===== src/rtl/vga_scan_out.sv =====
// VGA 640x480@60 scan-out: pixel-enable divider, h/v timing counters, colour fetch strobe
// and a single registered output stage so RGB, blanking and syncs change on the same edge.
module vga_scan_out #(
   parameter int CLK_DIV  = 2,
   parameter int H_ACTIVE = 640,
   parameter int H_FP     = 16,
   parameter int H_SYNC   = 96,
   parameter int H_BP     = 48,
   parameter int V_ACTIVE = 480,
   parameter int V_FP     = 10,
   parameter int V_SYNC   = 2,
   parameter int V_BP     = 33
) (
   input  logic        clk,
   input  logic        rst,
   input  logic [23:0] color_in,
   output logic        vga_ready,
   output logic        frame_start,
   output logic        hsync,
   output logic        vsync,
   output logic        blank_n,
   output logic [7:0]  vga_r,
   output logic [7:0]  vga_g,
   output logic [7:0]  vga_b
);

   localparam int H_TOT = H_ACTIVE + H_FP + H_SYNC + H_BP;
   localparam int V_TOT = V_ACTIVE + V_FP + V_SYNC + V_BP;
   localparam int DIV_W = $clog2(CLK_DIV);
   localparam int H_W   = $clog2(H_TOT);
   localparam int V_W   = $clog2(V_TOT);

   localparam logic [DIV_W-1:0] DIV_LAST = DIV_W'(CLK_DIV - 1);
   localparam logic [DIV_W-1:0] DIV_CAP  = DIV_W'(1);
   localparam logic [H_W-1:0]   H_LAST   = H_W'(H_TOT - 1);
   localparam logic [H_W-1:0]   H_VIS    = H_W'(H_ACTIVE);
   localparam logic [H_W-1:0]   HS_FIRST = H_W'(H_ACTIVE + H_FP);
   localparam logic [H_W-1:0]   HS_LAST  = H_W'(H_ACTIVE + H_FP + H_SYNC - 1);
   localparam logic [V_W-1:0]   V_LAST   = V_W'(V_TOT - 1);
   localparam logic [V_W-1:0]   V_VIS    = V_W'(V_ACTIVE);
   localparam logic [V_W-1:0]   VS_FIRST = V_W'(V_ACTIVE + V_FP);
   localparam logic [V_W-1:0]   VS_LAST  = V_W'(V_ACTIVE + V_FP + V_SYNC - 1);

   logic [DIV_W-1:0] div;
   logic [H_W-1:0]   h_cnt;
   logic [V_W-1:0]   v_cnt;
   logic [23:0]      color_hold;
   logic [23:0]      color_cur;
   logic             pix_en;
   logic             active;
   logic             h_sync_zone;
   logic             v_sync_zone;

   // NOTE: every always_comb output gets a default first so no path can infer a latch.
   always_comb begin
      pix_en      = (div == DIV_LAST);
      active      = (h_cnt < H_VIS) && (v_cnt < V_VIS);
      h_sync_zone = (h_cnt >= HS_FIRST) && (h_cnt <= HS_LAST);
      v_sync_zone = (v_cnt >= VS_FIRST) && (v_cnt <= VS_LAST);
      vga_ready   = !rst && (div == '0) && active;
      frame_start = !rst && (div == '0) && (h_cnt == '0) && (v_cnt == '0);
      // With CLK_DIV == 2 the capture edge is also the output edge, so forward the live colour.
      color_cur   = (div == DIV_CAP) ? color_in : color_hold;
   end

   // NOTE: sequential state uses non-blocking assignments so all registers update from pre-edge values.
   always_ff @(posedge clk) begin
      if (rst) begin
         div        <= '0;
         h_cnt      <= '0;
         v_cnt      <= '0;
         color_hold <= '0;
         hsync      <= 1'b1;
         vsync      <= 1'b1;
         blank_n    <= 1'b0;
         vga_r      <= '0;
         vga_g      <= '0;
         vga_b      <= '0;
      end else begin
         div <= pix_en ? '0 : div + 1'b1;

         if (div == DIV_CAP)
            color_hold <= color_in;

         if (pix_en) begin
            h_cnt <= (h_cnt == H_LAST) ? '0 : h_cnt + 1'b1;
            if (h_cnt == H_LAST)
               v_cnt <= (v_cnt == V_LAST) ? '0 : v_cnt + 1'b1;

            // Output stage for the pixel currently addressed by h_cnt/v_cnt.
            vga_r   <= active ? color_cur[23:16] : 8'h00;
            vga_g   <= active ? color_cur[15:8]  : 8'h00;
            vga_b   <= active ? color_cur[7:0]   : 8'h00;
            blank_n <= active;
            hsync   <= !h_sync_zone;
            vsync   <= !v_sync_zone;
         end
      end
   end

endmodule

===== config.mk =====
export PLATFORM = asap7
export DESIGN_NAME = vga_scan_out
export DESIGN_NICKNAME = d
export VERILOG_FILES = /design/src/rtl/vga_scan_out.sv
export SDC_FILE = /design/constraint.sdc
export NUM_CORES = 1
export LEC_CHECK = 0
export BUFFER_PORTS_ARGS = -buffer_cell BUFx2_ASAP7_75t_R
export CAP_MARGIN = 20
export CORE_MARGIN = 0.75
export CORE_UTILIZATION = 50
export CORNER = TC
export DETAILED_ROUTE_END_ITERATION = 8
export PLACE_DENSITY_LB_ADDON = 0.08
export RECOVER_POWER = 100
export SYNTH_ARGS = -nofsm -noshare
export SYNTH_HDL_FRONTEND = slang
export SYNTH_SLANG_ARGS = --single-unit

===== constraint.sdc =====
# times in ps, capacitances in fF
create_clock -name clk -period 563 [get_ports clk]
set_clock_uncertainty 20 [all_clocks]
set_input_delay 28.15 -clock clk [delete_from_list [all_inputs] [get_ports clk]]
set_output_delay 28.15 -clock clk [all_outputs]
set_load 2 [all_outputs]

==> reports/results.tsv <==
metric	value	unit
yosys_register_bits	48	
grt_pass1_wl	1120	um
finalHoldViolCount	0	
cts_root_buffer	BUFx2	
path_max_fanout	22	
peakVddDrop	0.001074	V
worst-setup-path-type	reg2reg	
seq_area_frac_synth	0.4414	
seqPwrFrac	0.595	
numPortBuffers	54	
p_leak	36.06	nW
layout_commonest_cell	BUFx2	
clock.fmax	2725	MHz
grt-ovfl-total	0	
maxSlewViolCount	0	
rows	29	
nets	383	
pwr-share-comb	0.164	
synthCells	238	
grt.total_usage	0.09774	
finalCritPeriodShare	0.6519	
drive_gt1_frac	0.4566	
synth_fp_nets	264	
clock_sinks	48	
switching_share	0.2619	
switching_power	0.04691	mW
io_pins	55	
vias_per_cell	6.472	
antenna_left	0	
cts_tree	built	
cts_max_path_buffers	2	
fp.dieH	9.463	um
p_per_area	4265	nW/um2
dpl.cell_count	334	
dp_slack	217.5	ps
clk_pin_slew_worst_paths	44	ps
cp_data_arrival_time	404	ps
critPathRequiredTime	600	ps
setup_viol	0	
htree_levels	2	
drt-pass1-iter-count	3	
grt_max_degree	26	
p_int	0.1322	mW
min_period	367.0	ps
cts_buffers	5	
critPathLaunchType	flop	
die_w	9.463	um
ctsHoldBuffers	74	
worstMarginPinSlew	147.7	ps
num_vias	2686	
dp_hpwl	425.4	um
syn_to_final_growth	32.41	%
grt_setup_unrepaired	no	
avgRoutedWirePerCell	1.607	um
gp_congestion	0.5247	
cts.repair.resized	0	
status	finished clean	
die_area	89.55	um2
diodes	0	
final_cell_mix	134 x BUFx2, 48 x DFFHQNx1, 42 x INVx1	
slew-limit-headroom	0.5385	
clk_latency	57	ps
grt_pass1_vias	2612	
drv_cap	0	
start_util	0.5102	
layoutNonFillerInstCount	415	
worstHoldPathType	in2reg	
rrSetupSlack	196	ps
syn_area	31.71	um2
timing.hold.ws	2.575	ps
finalWorstSetupSlack	196.0	ps
core_region_area	62.15	um2
utilization	0.6756	
postCtsSetupBuffers	0	
yosysWarnings	1	
end_kind	flop	
finalSetupTns	0	ps
syn_area_per_cell	0.1332	um2
drt_drc_violations_left	0	
drtIter0Drc	123	
wl	667	um
ys_types	29	
pwr-share-clk	0.241	
## cell type report
class | instances | area [um2]
fill | 340 | 20.16
multi-input combinational | 130 | 14.46
sequential | 48 | 14.00
clock inverter | 2 | 0.1458
clock buffer | 5 | 0.3645
timing repair buffer | 130 | 9.492
tap | 58 | 1.691
inverter | 42 | 1.837
## critical path: stages (launching register included)
cell      delay, ps
DFFHQNx1         92
BUFx2            61
OR4x1            65
OR3x1            46
OR5x1            52
AO21x2           27
## through the flow
step | cell area (um2) | power (mW)
global placement | 36.10 | 0.1316
global route | 41.99 | 0.1839
finish | 41.99 | 0.1791
detailed placement | 36.10 | 0.1317
floorplan | 31.71 | 0.1241
CTS | 42.01 | 0.1794
## cells by family after synthesis
logic type / synth area share
flops: 0.4414
simple gates: 0.2515
compound gates: 0.1894
buf+inv: 0.1025
xor+xnor: 0.01517
## final timing paths
check,end,depth (start not counted),start
hold / removal,v_cnt[8],4,rst
hold reg to reg,blank_n,2,blank_n
setup reg to reg,v_cnt[7],5,div
setup / recovery,v_cnt[7],5,div
## cells in the mapped netlist
cell type | number | share of area
OR4x1 | 13 | 0.042
AO21x2 | 1 | 0.0032
AO31x2 | 5 | 0.037
NOR2x1 | 12 | 0.033
NAND2x1 | 6 | 0.017
XNOR2x2 | 2 | 0.010
AND4x1 | 3 | 0.0097
BUFx2 | 15 | 0.034
AND5x1 | 9 | 0.033
BUFx3 | 2 | 0.0055
NAND3x1 | 1 | 0.0051
OR2x2 | 5 | 0.014
OA33x2 | 1 | 0.0046
AOI211x1 | 1 | 0.0055
BUFx6f | 1 | 0.0046
AO32x1 | 24 | 0.088
INVx1 | 42 | 0.058
OR5x1 | 3 | 0.011
AO21x1 | 6 | 0.017
XOR2x2 | 1 | 0.0051
DFFHQNx1 | 48 | 0.44
AND2x2 | 5 | 0.014
AND3x1 | 13 | 0.036
AND3x2 | 1 | 0.0032
OAI21x1 | 3 | 0.011
OA21x2 | 3 | 0.0097
NOR3x1 | 3 | 0.015
OR3x1 | 7 | 0.019
OA31x2 | 2 | 0.014
## sequential cells by signal, summed over array words and instances, names as in the netlist
register  cells
vga_g         8
h_cnt        10
vsync         1
hsync         1
div           1
vga_b         8
blank_n       1
vga_r         8
v_cnt        10
## power by group through the flow
stage	combinational (mW)	sequential (mW)	clock, mW
finish	0.0293	0.107	0.0431
global route	0.0307	0.107	0.0463
CTS	0.0291	0.107	0.0436
detailed placement	0.0204	0.111	0
global placement	0.0203	0.111	0
floorplan	0.0132	0.111	0
## metal layers
metal | track usage | up-vias | wire length, um
M1 | - | 1088 | -
M2 | 0.2082 | 1381 | 241
M3 | 0.2068 | 173 | 334
M4 | 0.02918 | 44 | 58
M5 | 0.02906 | 0 | 33
M6 | 0 | 0 | 0
M7 | 0 | - | 0
No activity file was read; power rests on OpenSTA's default activity.
